## config.mk

```make
export PLATFORM = ihp-sg13g2
export DESIGN_NAME = rf_write_scheduler
export DESIGN_NICKNAME = d
export VERILOG_FILES = /design/src/rtl/rf_write_scheduler.sv
export SDC_FILE = /design/constraint.sdc
export NUM_CORES = 1
export LEC_CHECK = 0
export BUFFER_PORTS_ARGS = -buffer_cell sg13g2_buf_2
export CAP_MARGIN = 10
export CORE_ASPECT_RATIO = 0.5
export CORE_UTILIZATION = 40
export CTS_CLUSTER_DIAMETER = 40
export DETAILED_ROUTE_END_ITERATION = 16
export GPL_TIMING_DRIVEN = 0
export PLACE_DENSITY = 0.71
export SYNTH_ARGS = -nofsm -noshare
export SYNTH_HDL_FRONTEND = slang
export SYNTH_SLANG_ARGS = --single-unit
```

## constraint.sdc

```tcl
create_clock -name clk -period 1.5 [get_ports clk]
set_input_delay 0.075 -clock clk [delete_from_list [all_inputs] [get_ports clk]]
set_output_delay 0.075 -clock clk [all_outputs]
set_load 0.02 [all_outputs]
```

## src/rtl/rf_write_scheduler.sv

```systemverilog
// Write-port scheduler and long-op scoreboard for the RegFile: arbitrates writeback against
// buffered long-latency results, tracks pending destinations and stalls decode on hazards.
module rf_write_scheduler #(
    parameter int MAX_OUTSTANDING = 4,
    parameter int STARVE_LIMIT    = 8
) (
    input  logic        clk,
    input  logic        rst,
    input  logic        id_valid,
    input  logic [4:0]  id_rs1_addr,
    input  logic [4:0]  id_rs2_addr,
    input  logic [4:0]  id_rd_addr,
    input  logic        id_uses_rs1,
    input  logic        id_uses_rs2,
    input  logic        id_writes_rd,
    input  logic        id_is_long,
    output logic        id_stall,
    input  logic        wb_we,
    input  logic [4:0]  wb_addr,
    input  logic [31:0] wb_data,
    input  logic        lu_valid,
    output logic        lu_ready,
    input  logic [4:0]  lu_addr,
    input  logic [31:0] lu_data,
    output logic        rf_regwrite,
    output logic [4:0]  rf_writereg_addr,
    output logic [31:0] rf_writedata,
    output logic        pipe_hold,
    output logic [31:0] busy_vec,
    output logic [3:0]  outstanding
);

    localparam int WAIT_W = $clog2(STARVE_LIMIT + 1);

    logic [31:1]       busy_q;
    logic [3:0]        outstanding_q;
    logic [4:0]        fifo_addr [2];
    logic [31:0]       fifo_data [2];
    logic              wr_ptr;
    logic              rd_ptr;
    logic [1:0]        fifo_cnt;
    logic [WAIT_W-1:0] wait_cnt;
    logic              hold_q;

    logic        head_valid;
    logic [4:0]  head_addr;
    logic [31:0] head_data;
    logic        head_nz;
    logic        grant_head;
    logic        grant_wb;
    logic        retire;
    logic        hazard;
    logic        issue_long;
    logic        accept;
    logic        hold_next;
    logic [31:0] busy_next;

    assign busy_vec    = {busy_q, 1'b0};
    assign outstanding = outstanding_q;
    assign pipe_hold   = hold_q;

    assign head_valid = (fifo_cnt != 2'd0);
    assign head_addr  = fifo_addr[rd_ptr];
    assign head_data  = fifo_data[rd_ptr];
    assign head_nz    = (head_addr != 5'd0);

    // A held cycle belongs to the starved head; otherwise writeback wins the port.
    always_comb begin
        grant_head = 1'b0;
        grant_wb   = 1'b0;
        if (!rst) begin
            if (hold_q && head_valid)
                grant_head = 1'b1;
            else if (wb_we && (wb_addr != 5'd0) && !hold_q)
                grant_wb = 1'b1;
            else if (head_valid && head_nz)
                grant_head = 1'b1;
        end
    end

    assign rf_regwrite      = grant_wb | (grant_head & head_nz);
    assign rf_writereg_addr = grant_head ? head_addr : (grant_wb ? wb_addr : 5'd0);
    assign rf_writedata     = grant_head ? head_data : (grant_wb ? wb_data : 32'd0);

    assign retire = head_valid & ~rst & (~head_nz | grant_head);

    assign hazard = (id_uses_rs1 && (id_rs1_addr != 5'd0) && busy_vec[id_rs1_addr])
                  | (id_uses_rs2 && (id_rs2_addr != 5'd0) && busy_vec[id_rs2_addr])
                  | (id_writes_rd && (id_rd_addr != 5'd0) && busy_vec[id_rd_addr])
                  | (id_is_long && (outstanding_q == 4'(MAX_OUTSTANDING)));

    assign id_stall   = id_valid & (rst | hazard | hold_q);
    assign issue_long = id_valid & ~id_stall & id_is_long;

    assign lu_ready = (fifo_cnt < 2'd2) & ~rst;
    assign accept   = lu_valid & lu_ready;

    assign hold_next = head_valid & ~retire & head_nz
                     & (wait_cnt == WAIT_W'(STARVE_LIMIT - 1));

    // Issue-set and retire-clear never collide: issuing to a busy rd stalls.
    always_comb begin
        busy_next = busy_vec;
        if (retire && head_nz)
            busy_next[head_addr] = 1'b0;
        if (issue_long && id_writes_rd && (id_rd_addr != 5'd0))
            busy_next[id_rd_addr] = 1'b1;
        busy_next[0] = 1'b0;
    end

    always_ff @(posedge clk) begin
        if (rst) begin
            busy_q        <= '0;
            outstanding_q <= '0;
            wr_ptr        <= 1'b0;
            rd_ptr        <= 1'b0;
            fifo_cnt      <= 2'd0;
            wait_cnt      <= '0;
            hold_q        <= 1'b0;
        end else begin
            busy_q <= busy_next[31:1];
            case ({issue_long, retire})
                2'b10:   outstanding_q <= outstanding_q + 4'd1;
                2'b01:   outstanding_q <= outstanding_q - 4'd1;
                default: outstanding_q <= outstanding_q;
            endcase
            if (accept)
                wr_ptr <= ~wr_ptr;
            if (retire)
                rd_ptr <= ~rd_ptr;
            case ({accept, retire})
                2'b10:   fifo_cnt <= fifo_cnt + 2'd1;
                2'b01:   fifo_cnt <= fifo_cnt - 2'd1;
                default: fifo_cnt <= fifo_cnt;
            endcase
            if (!head_valid || retire)
                wait_cnt <= '0;
            else if (head_nz)
                wait_cnt <= wait_cnt + 1'b1;
            hold_q <= hold_next;
        end
    end

    always_ff @(posedge clk) begin
        if (accept) begin
            fifo_addr[wr_ptr] <= lu_addr;
            fifo_data[wr_ptr] <= lu_data;
        end
    end

endmodule

```

==> results of run 1 <==
-- state kept, by name, summed over array words and instances (netlist names), named ones only --
| register | flops |
|---|---|
| busy_q | 31 |
| fifo_addr | 10 |
| fifo_cnt | 2 |
| fifo_data | 64 |
| outstanding | 4 |
| pipe_hold | 1 |
| rd_ptr | 1 |
| wait_cnt | 4 |
| wr_ptr | 1 |
-- kinds of logic after synthesis --
| kind of cell | count (synthesis) | share of synthesized area, % |
|---|---|---|
| flip-flops | 119 | 46.82 |
| other | 2 | 0.1166 |
| XOR/XNOR | 7 | 0.8161 |
| AND/OR/NAND/NOR | 165 | 11.77 |
| AO/OA/AOI/OAI | 143 | 11.44 |
| buffers and inverters | 98 | 6.456 |
| multiplexers | 134 | 22.57 |
-- critical path, delay by kind of cell (launching register included) --
kind	cells	cell delay, ns
compound gates	3	0.29
buf+inv	7	0.58
simple gates	3	0.29
flops	1	0.21
-- layout make-up --
class	count	area (µm²)	share of cell area, %
flip-flops and latches	119	5882	31.35
multi-input cells	449	5851	31.18
repair buffers	295	3656	19.48
clock buffers	52	1526	8.132
tie cells	120	870.9	4.641
plain buffers	49	664.1	3.539
inverters	47	264.9	1.412
clock inverters	9	48.99	0.2611
-- where the power goes --
part | switching (mW) | total [mW] | internal (mW)
logic | 0.653 | 1.60 | 0.943
clock network | 1.29 | 4.48 | 3.19
registers | 0.227 | 5.27 | 5.04
total | 2.17 | 11.3 | 9.18
-- final timing paths --
check                           startpoint               endpoint  slack [ns]  cells after the start
setup reg to reg     busy_q[14]$_SDFF_PP0_  busy_q[21]$_SDFF_PP0_       -0.20                     11
hold reg to reg   wait_cnt[3]$_SDFFE_PP0P_   pipe_hold$_SDFF_PP0_        0.27                      1
setup / recovery                 flip-flop       rf_writedata[12]       -0.31                     13
hold / removal               id_rd_addr[2]  busy_q[30]$_SDFF_PP0_        0.03                      3
-- cells in the mapped netlist (4+ instances only) --
| cell type | n |
|---|---|
| sg13g2_dfrbpq_1 | 119 |
| sg13g2_mux2_1 | 115 |
| sg13g2_o21ai_1 | 78 |
| sg13g2_inv_1 | 47 |
| sg13g2_nor2b_1 | 47 |
| sg13g2_a22oi_1 | 41 |
| sg13g2_nand2_1 | 31 |
| sg13g2_buf_1 | 30 |
| sg13g2_mux4_1 | 19 |
| sg13g2_nor2_1 | 18 |
| sg13g2_nand3_1 | 17 |
| sg13g2_nand2b_1 | 13 |
| sg13g2_a21oi_1 | 11 |
| sg13g2_buf_2 | 10 |
| sg13g2_nor3_1 | 10 |
| sg13g2_a21o_1 | 9 |
| sg13g2_nand4_1 | 9 |
| sg13g2_buf_4 | 7 |
| sg13g2_and2_1 | 5 |
| sg13g2_or2_1 | 5 |
| sg13g2_xnor2_1 | 4 |
-- layer usage --
layer	track usage (%)	wire length [µm]	up-vias
Metal5	0	0	-
Metal4	0.3893	1352	0
Metal1	-	-	3309
Metal3	12.49	12050	181
Metal2	26.18	19260	3025
-- timing repair --
item | CTS | global route
hold buffers | 40 | 0
resized for setup | 107 | 28
endpoints found under the hold margin | 79 | 0
pin swaps | 46 | 11
endpoints found under the setup margin | 103 | 102
gates cloned | 0 | 0
setup buffers | 53 | 17
-- through the flow --
step | std cells | setup WS, ns
floorplan | 786 | 0.01460
global placement | 953 | -0.3622
detailed placement | 985 | -0.7086
CTS | 1130 | -0.2662
global route | 1140 | -0.4064
finish | 1140 | -0.3103
==> impl_summary.log, run 1 <==
INFO  metric seq_area_frac_synth = 46.82%
INFO  metric die_area = 45,450 µm²
INFO  metric synthToLayoutAreaGrowth = 50.69%
INFO  metric rsz0062_at_grt = yes
INFO  metric antenna_cells_inserted = 0
INFO  metric drt-pass1-iter-count = 4
INFO  metric fill_cells = 1,430
INFO  metric gr-usage-all-layers = 9.385%
INFO  metric post-route-cell-area = 18,760 µm²
INFO  metric worst_path_largest_cell_delay = 0.21 ns
INFO  metric drtAntennaViolNets = 0
INFO  metric dr.first_iter.drc_count = 377
INFO  metric crit_path_end_kind = output pin
INFO  metric clock.fmax = 0.5524 GHz
INFO  metric synth_top_area_cell = sg13g2_dfrbpq_1
INFO  metric globalRoute.totalOverflow = 0
INFO  metric proportion_of_layout_cells_with_a_drive_suffix_above_1 = 27.46%
INFO  metric yosysTopAreaCellShare = 46.82%
INFO  metric power.static_leakage = 896.6 nW
INFO  metric detailed_place.area = 15,080 µm²
INFO  metric worst_hold_path_type = input port to flip-flop
INFO  metric path_cells = nor3_1, a21o_1, nand3_1, buf_4, a21oi_2, nor2_2, buf_8, buf_16, buf_16, buf_16, a22oi_1, inv_1, buf_8
INFO  metric gp_routability_congestion = 0.5100
INFO  metric grt_pass1_wl = 49,640 µm
INFO  metric postLayoutCoreUtil = 62.27%
INFO  metric outcome = complete, but fails checks
INFO  metric initial_core_util = 41.32%
INFO  metric critPathMostFrequentCell = sg13g2_buf_16
INFO  metric htree_levels = 5
INFO  metric post_synthesis_cell_area = 12,450 µm²
INFO  metric routedWlPerCell = 28.65 µm
INFO  metric whs = 0.03342 ns
INFO  metric yosysUniqueCellTypes = 35
INFO  metric postLayoutSetupSlackWorst = -0.3103 ns
INFO  metric timing.critical_path.required = 1.42 ns
INFO  metric power.ir.vdd_worst = 8.400 mV
INFO  metric initial_antenna_violation_count = 0
INFO  metric yosys_register_bits = 119
INFO  metric cts_root_buffer = sg13g2_buf_8
INFO  metric power_density = 604.8 nW/µm²
INFO  metric fin_crit_sh = 120.7%
INFO  metric first_global_vias = 6,648
INFO  metric ys_warn_count = 1
INFO  metric rows = 32
INFO  metric critical_path.max_fanout = 8
INFO  metric mostFrequentLayoutCells = 148 x sg13g2_buf_2, 119 x sg13g2_tiehi, 115 x sg13g2_mux2_1
INFO  metric failed_checks = max-fanout violations, negative setup slack
INFO  metric cap_violations = 0
INFO  metric critical-path-slowest-cell = sg13g2_dfrbpq_2
INFO  metric pin_count_of_the_biggest_net_entering_global_routing = 17
INFO  metric syn-mean-instance-area = 18.64 µm²
INFO  metric final-max-slew-violation-count = 0
INFO  metric floorplan.core_area = 30,130 µm²
INFO  metric tritoncts = built
INFO  metric die_h = 159.8 µm
INFO  metric hpwlAfterDp = 24,140 µm
INFO  metric floorplan.tapcells = 0
INFO  metric vias_per_cell = 5.715
INFO  metric worstSkewPairLatency = 0.36 ns
INFO  metric cts_made_buffers = 49
INFO  metric design_power_total = 11.35 mW
INFO  metric slew_at_the_pin_closest_to_its_max_slew_limit = 0.2709 ns
INFO  metric skew = 0.007750 ns
INFO  metric fin_tns_setup = -15.85 ns
INFO  metric hold_viol = 0
INFO  metric num-nets-final = 1,228
INFO  metric drt-total-wl = 32,670 µm
INFO  metric clk_sink_count = 119
INFO  metric detailroute.via_count = 6,515
INFO  metric critPathKind = flip-flop to output pin
INFO  metric cp-start-kind = flip-flop
INFO  metric cts-root-to-sink-buffers = 3
INFO  metric portBuffers = 167
INFO  metric mostFrequentLayoutCell = sg13g2_buf_2
INFO  metric die_w = 284.5 µm
INFO  metric drv_fanout = 1
INFO  metric final-setup-viol-count = 74
INFO  metric drc = 0
INFO  metric synth_flop_cell = sg13g2_dfrbpq_1
INFO  metric ios = 175
INFO  metric netlist_top_cells_area = sg13g2_dfrbpq_1 47%, sg13g2_mux2_1 17%, sg13g2_mux4_1 5.8%
INFO  metric worst_ep_arrival_time = 1.74 ns
INFO  metric post_synth_inst_count = 668
INFO  metric clock_transition_time_at_the_flip_flop_clock_pins_of_the_worst_setup_and_hold_paths = 0.02 ns
INFO  metric finalCriticalPeriod = 1.810 ns
INFO  metric maxSlewHeadroom = 89.20%
Note: power is estimated with default switching activity, not from simulation.
==> run 2, diff against run 1 <==
Settings changed: CTS_BUF_LIST set to sg13g2_buf_8.
==> run 2 against run 1 <==
  * The run still ends with max-fanout violations, negative setup slack unresolved
  * Non-clock buffer count grew 2
  * Flip-flop and latch count is the same
  * Total power shrank 7.9%
  * Routed wire length is 1.7% higher
  * Die area is the same
  * Design area decreased by 1.3%
  * Final cell count up 0.18%
  * Critical path depth did not move
  * Sequential power about the same
  * Combinational power hardly changed
  * First-iteration DRC count rose by 12%
  * Register-to-register slack better by 0.04 ns
  * Largest power group unchanged
==> impl_summary.log, run 2 (synthesis results as in run 1) <==
INFO  metric proportion_of_layout_cells_with_a_drive_suffix_above_1 = 27.93%
INFO  metric worst_ep_arrival_time = 1.70 ns
INFO  metric ios = 175
INFO  metric initial_antenna_violation_count = 0
INFO  metric final-setup-viol-count = 74
INFO  metric slew_at_the_pin_closest_to_its_max_slew_limit = 0.2961 ns
INFO  metric timing.critical_path.required = 1.42 ns
INFO  metric routedWlPerCell = 29.08 µm
INFO  metric htree_levels = 5
INFO  metric fill_cells = 1,456
INFO  metric crit_path_end_kind = output pin
INFO  metric dr.first_iter.drc_count = 424
INFO  metric pin_count_of_the_biggest_net_entering_global_routing = 17
INFO  metric fin_tns_setup = -12.29 ns
INFO  metric gr-usage-all-layers = 9.391%
INFO  metric top_register = fifo_data
INFO  metric die_h = 159.8 µm
INFO  metric antenna_cells_inserted = 0
INFO  metric initial_core_util = 41.32%
INFO  metric tritoncts = built
INFO  metric rsz0062_at_grt = yes
INFO  metric worst_hold_path_type = input port to flip-flop
INFO  metric floorplan.tapcells = 0
INFO  metric fin_crit_sh = 118.6%
INFO  metric first_global_vias = 6,623
INFO  metric drt-pass1-iter-count = 4
INFO  metric die_area = 45,450 µm²
INFO  metric postLayoutSetupSlackWorst = -0.2793 ns
INFO  metric cap_violations = 0
INFO  metric power.static_leakage = 904.5 nW
INFO  metric critical-path-slowest-cell = sg13g2_dfrbpq_2
INFO  metric skew = 0.008888 ns
INFO  metric grt_pass1_wl = 49,590 µm
INFO  metric mostFrequentLayoutCells = 152 x sg13g2_buf_2, 119 x sg13g2_tiehi, 115 x sg13g2_mux2_1
INFO  metric globalRoute.totalOverflow = 0
INFO  metric clk_sink_count = 119
INFO  metric synthToLayoutAreaGrowth = 48.70%
INFO  metric path_cells = nor2b_2, a21o_1, nand3_1, buf_4, a21oi_2, nor2_2, buf_8, buf_16, buf_16, buf_16, a22oi_1, inv_2, buf_8
INFO  metric portBuffers = 167
INFO  metric worst_path_largest_cell_delay = 0.22 ns
INFO  metric floorplan.core_area = 30,130 µm²
INFO  metric largest_register_ff_count = 64
INFO  metric vias_per_cell = 5.710
INFO  metric cts_made_buffers = 49
INFO  metric drt-total-wl = 33,200 µm
INFO  metric hold_depth = 3
INFO  metric hold_viol = 0
INFO  metric cts-root-to-sink-buffers = 3
INFO  metric worstSkewPairLatency = 0.30 ns
INFO  metric rr_startpoint = busy_q[15]$_SDFF_PP0_
INFO  metric critical_path.max_fanout = 8
INFO  metric power.ir.vdd_worst = 6.595 mV
INFO  metric mostFrequentLayoutCell = sg13g2_buf_2
INFO  metric drc = 0
INFO  metric r2r_cells = 11
INFO  metric cts_root_buffer = sg13g2_buf_8
INFO  metric drv_fanout = 1
INFO  metric hpwlAfterDp = 24,140 µm
INFO  metric critPathKind = flip-flop to output pin
INFO  metric clock.fmax = 0.5620 GHz
INFO  metric clock_transition_time_at_the_flip_flop_clock_pins_of_the_worst_setup_and_hold_paths = 0.02 ns
INFO  metric critPathMostFrequentCell = sg13g2_buf_16
INFO  metric cp-start-kind = flip-flop
INFO  metric detailed_place.area = 15,080 µm²
INFO  metric outcome = complete, but fails checks
INFO  metric rows = 32
INFO  metric die_w = 284.5 µm
INFO  metric final-max-slew-violation-count = 0
INFO  metric num-nets-final = 1,230
INFO  metric min_to = busy_q[30]$_SDFF_PP0_
INFO  metric finalCriticalPeriod = 1.779 ns
INFO  metric detailroute.via_count = 6,521
INFO  metric post-route-cell-area = 18,520 µm²
INFO  metric min-delay-start = id_rd_addr[3]
INFO  metric top_regs = fifo_data: 64 flops, busy_q: 31 flops, fifo_addr: 10 flops
INFO  metric drtAntennaViolNets = 0
INFO  metric power_density = 564.7 nW/µm²
INFO  metric pre_cts_ws = -0.7086 ns
INFO  metric timing.rr.end = busy_q[11]$_SDFF_PP0_
INFO  metric maxSlewHeadroom = 88.19%
INFO  metric failed_checks = max-fanout violations, negative setup slack
INFO  metric gp_routability_congestion = 0.5100
INFO  metric internal_reg_to_reg_setup_slack = -0.16 ns
-- run 2: cell count changes in the layout (fill, tap and decap cells not counted) --
cell,delta
sg13g2_buf_8,+19
sg13g2_buf_16,-14
sg13g2_buf_1,-4
sg13g2_buf_2,+4
sg13g2_buf_4,-4
sg13g2_dlygate4sd3_1,-2
sg13g2_inv_1,+2
sg13g2_a21o_1,+1
sg13g2_a21o_2,-1
sg13g2_a21oi_1,-1
sg13g2_a21oi_2,+1
sg13g2_inv_2,+1
-- run 2: how the worst max path moves through the flow --
stage	to	slack, ns	cells past startpoint
2_1_floorplan	busy_q[31]$_SDFF_PP0_	0.01	11
3_3_place_gp	busy_q[20]$_SDFF_PP0_	-0.36	12
3_5_place_dp	rf_writedata[16]	-0.71	15
4_1_cts	rf_writedata[12]	-0.20	14
5_1_grt	rf_writedata[26]	-0.40	13
6_report	rf_writedata[26]	-0.28	13
-- run 2: routing by layer --
layer | routed length [µm] | vias to the layer above | global-route usage [%]
Metal5 | 0 | - | 0
Metal4 | 1496 | 0 | 0.2848
Metal3 | 12090 | 184 | 12.55
Metal2 | 19620 | 3020 | 26.24
Metal1 | - | 3317 | -
-- run 2: per-stage QoR --
stage,utilization (%),power (mW),hold slack [ns],std cells
after floorplan,-,6.144,0.1706,786
after global placement,49.29,6.504,0.2432,953
after detailed placement,50.06,6.589,0.2503,985
after CTS,60.38,10.39,0.05635,1132
after global routing,61.45,10.86,0.07328,1142
final,61.45,10.46,0.1018,1142
-- run 2: power breakdown --
group	total (mW)	internal, mW	switching, mW
Clock	3.56	2.41	1.15
Sequential	5.28	5.04	0.236
Combinational	1.61	0.950	0.663
-- run 2: repair_timing --
action	CTS	global route
endpoints found under the setup margin	103	102
cloned	0	0
endpoints found under the hold margin	75	0
hold buffers	38	0
gates resized for setup	109	37
pin swaps	48	28
setup buffers	50	15
-- run 2: worst max-delay path: cells and delay by family, from the launching register on --
family / cells / cell delay (ns)
AOI/OAI and AO/OA: 3 / 0.34
DFF: 1 / 0.22
and+or+nand+nor: 3 / 0.27
buffers and inverters: 7 / 0.57
-- run 2: layout make-up --
class / instances / area, µm² / area share, %
buffer: 49 / 704.0 / 3.802
clock buffer: 49 / 1156 / 6.242
clock inverter: 12 / 65.32 / 0.3528
inverter: 47 / 266.7 / 1.440
multi-input combinational: 449 / 5855 / 31.62
sequential: 119 / 5882 / 31.77
tie: 120 / 870.9 / 4.704
timing repair buffer: 297 / 3716 / 20.07
==> run 3, diff against run 2 <==
Settings changed: CELL_PAD_IN_SITES_DETAIL_PLACEMENT set to 1, CELL_PAD_IN_SITES_GLOBAL_PLACEMENT set to 1, PLACE_DENSITY 0.71 to 0.84.
==> run 3 against run 2 <==
  * The flow still finishes with violations (max-fanout violations, negative setup slack)
  * Non-clock buffer count shrank 6
  * Clock skew is essentially flat
  * Global-route usage grew 1.4 points
  * Flip-flop and latch count is the same
  * Die area is the same
  * Final cell count shrank 0.61%
  * Fmax shrank 3.3%
  * Routed wire length grew 18%
  * Largest cell class unchanged
==> impl_summary.log, run 3 (synthesis results as in run 1) <==
INFO  metric first_global_vias = 7,104
INFO  metric outcome = complete, but fails checks
INFO  metric gp_routability_congestion = 0.5020
INFO  metric crit_end = rf_writereg_addr[2]
INFO  metric timing.rr.end = busy_q[17]$_SDFF_PP0_
INFO  metric fin_tns_setup = -15.55 ns
INFO  metric tritoncts = built
INFO  metric portBuffers = 167
INFO  metric cp-start-kind = flip-flop
INFO  metric vias_per_cell = 6.114
INFO  metric initial_core_util = 41.32%
INFO  metric share_of_total_power_in_the_clock_network = 34.1%
INFO  metric die_area = 45,450 µm²
INFO  metric drtAntennaViolNets = 0
INFO  metric r2r_cells = 11
INFO  metric clk_sink_count = 119
INFO  metric failed_checks = max-fanout violations, negative setup slack
INFO  metric num-nets-final = 1,224
INFO  metric largest_register_ff_count = 64
INFO  metric design_power_total = 10.60 mW
INFO  metric finalCriticalPeriod = 1.841 ns
INFO  metric fin_crit_sh = 122.7%
INFO  metric internal-power = 8.399 mW
INFO  metric p_sw = 2.201 mW
INFO  metric postLayoutSetupSlackWorst = -0.3409 ns
INFO  metric drv_fanout = 1
INFO  metric internal_reg_to_reg_setup_slack = -0.19 ns
INFO  metric cap_violations = 0
INFO  metric hpwlAfterDp = 25,430 µm
INFO  metric skew = 0.009373 ns
INFO  metric drt-total-wl = 39,140 µm
INFO  metric hold_viol = 0
INFO  metric gr-usage-all-layers = 10.76%
INFO  metric globalRoute.totalOverflow = 0
INFO  metric mostFrequentLayoutCells = 155 x sg13g2_buf_2, 119 x sg13g2_tiehi, 115 x sg13g2_mux2_1
INFO  metric floorplan.core_area = 30,130 µm²
INFO  metric proportion_of_layout_cells_with_a_drive_suffix_above_1 = 29.34%
INFO  metric routed-wl-metal4 = 2323 µm
INFO  metric initial_antenna_violation_count = 0
INFO  metric pwr-share-comb = 15.8%
INFO  metric slew_at_the_pin_closest_to_its_max_slew_limit = 0.3340 ns
INFO  metric cts_made_buffers = 49
INFO  metric power_density = 575.5 nW/µm²
INFO  metric top_register = fifo_data
INFO  metric detailroute.via_count = 6,939
INFO  metric die_h = 159.8 µm
INFO  metric top_regs = fifo_data: 64 flops, busy_q: 31 flops, fifo_addr: 10 flops
INFO  metric metal3_wirelength = 13,530 µm
INFO  metric wl_metal2 = 23,280 µm
INFO  metric crit_path_end_kind = output pin
INFO  metric drt-pass1-iter-count = 5
INFO  metric timing.critical_path.required = 1.42 ns
INFO  metric rsz0062_at_grt = yes
INFO  metric worstSkewPairLatency = 0.30 ns
INFO  metric final_cell_count_without_fillers = 1,135
INFO  metric whs = 0.1064 ns
INFO  metric maxSlewHeadroom = 86.68%
INFO  metric post-route-cell-area = 18,420 µm²
INFO  metric min-delay-start = id_writes_rd
INFO  metric floorplan.tapcells = 0
INFO  metric dr.first_iter.drc_count = 562
INFO  metric detailed_place.area = 15,080 µm²
INFO  metric die_w = 284.5 µm
INFO  metric routedWlPerCell = 34.48 µm
INFO  metric worst_hold_path_type = input port to flip-flop
INFO  metric drc = 0
INFO  metric ios = 175
INFO  metric synthToLayoutAreaGrowth = 47.94%
INFO  metric clock_transition_time_at_the_flip_flop_clock_pins_of_the_worst_setup_and_hold_paths = 0.02 ns
INFO  metric multi_input_area = 5853 µm²
INFO  metric place.detailed.instances = 985
INFO  metric htree_levels = 5
INFO  metric antenna_cells_inserted = 0
INFO  metric rows = 32
INFO  metric final-setup-viol-count = 74
INFO  metric rr_startpoint = busy_q[30]$_SDFF_PP0_
INFO  metric cts_root_buffer = sg13g2_buf_8
INFO  metric worst_ep_arrival_time = 1.77 ns
INFO  metric mostFrequentLayoutCell = sg13g2_buf_2
INFO  metric seq_area = 5880 µm²
INFO  metric power.static_leakage = 771.0 nW
INFO  metric critPathKind = flip-flop to output pin
INFO  metric power.ir.vdd_worst = 7.546 mV
INFO  metric clock.fmax = 0.5432 GHz
INFO  metric netSwitchingFraction = 20.77%
INFO  metric cts-root-to-sink-buffers = 3
INFO  metric final-max-slew-violation-count = 0
INFO  metric fill_cells = 1,921
INFO  metric grt_pass1_wl = 56,000 µm
INFO  metric seqPwrFrac = 50.1%
INFO  metric critical_path.max_fanout = 5
INFO  metric pin_count_of_the_biggest_net_entering_global_routing = 17
[run 3: power by group through the flow]
stage	Combinational [mW]	Clock [mW]	Sequential [mW]
detailed placement	1.31	0	5.29
floorplan	0.926	0	5.22
global placement	1.25	0	5.26
global route	1.79	3.82	5.34
CTS	1.54	3.58	5.27
finish	1.68	3.62	5.31
[run 3: how the worst min path moves through the flow]
| stage | endpoint | slack (ns) | cells past startpoint |
|---|---|---|---|
| 3_5_place_dp | fifo_addr[1][1]$_DFFE_PP_ | 0.25 | 3 |
| 5_1_grt | busy_q[26]$_SDFF_PP0_ | 0.10 | 4 |
| 4_1_cts | busy_q[30]$_SDFF_PP0_ | 0.09 | 3 |
| 3_3_place_gp | fifo_addr[1][1]$_DFFE_PP_ | 0.25 | 3 |
| 6_report | busy_q[22]$_SDFF_PP0_ | 0.11 | 4 |
| 2_1_floorplan | fifo_addr[0][1]$_DFFE_PP_ | 0.17 | 2 |
[run 3: critical path: stages, from the launching register on]
cell	delay, ns
sg13g2_dfrbpq_2	0.22
sg13g2_nor2b_2	0.13
sg13g2_a21o_1	0.12
sg13g2_nand3_1	0.10
sg13g2_buf_4	0.11
sg13g2_a21oi_2	0.08
sg13g2_nor2_2	0.06
sg13g2_buf_8	0.10
sg13g2_buf_16	0.08
sg13g2_buf_4	0.08
sg13g2_buf_8	0.07
sg13g2_a22oi_1	0.11
sg13g2_inv_1	0.10
sg13g2_buf_8	0.10
[run 3: stage by stage]
stage                     util, %  setup WS, ns
after CTS                   59.95       -0.2433
after detailed placement    50.06       -0.7485
after floorplan                 -       0.01460
after global placement      49.29       -0.3757
after global routing        61.13       -0.4540
final                       61.13       -0.3409
[run 3: what timing repair did]
action                                  in CTS  in global routing
hold buffers                                38                  0
endpoints found under the setup margin     109                102
pin swaps                                   50                 24
hold endpoints to repair                    75                  0
gates cloned                                 0                  0
setup buffers                               45                 16
gates resized for setup                    110                 52
[run 3: layout make-up]
type / instances / area share, %
Timing Repair Buffer: 291 / 19.74
Inverter: 47 / 1.517
Buffer: 49 / 3.723
Clock inverter: 11 / 0.3250
Clock buffer: 49 / 6.274
Sequential cell: 119 / 31.92
Tie cell: 120 / 4.728
Multi-Input combinational cell: 449 / 31.77
[run 3: layer usage]
metal,track usage (%),vias up,part of all wire [%]
Metal1,-,3299,-
Metal4,0.5886,0,5.9
Metal3,13.49,256,35
Metal2,30.95,3384,59
Metal5,0,-,0
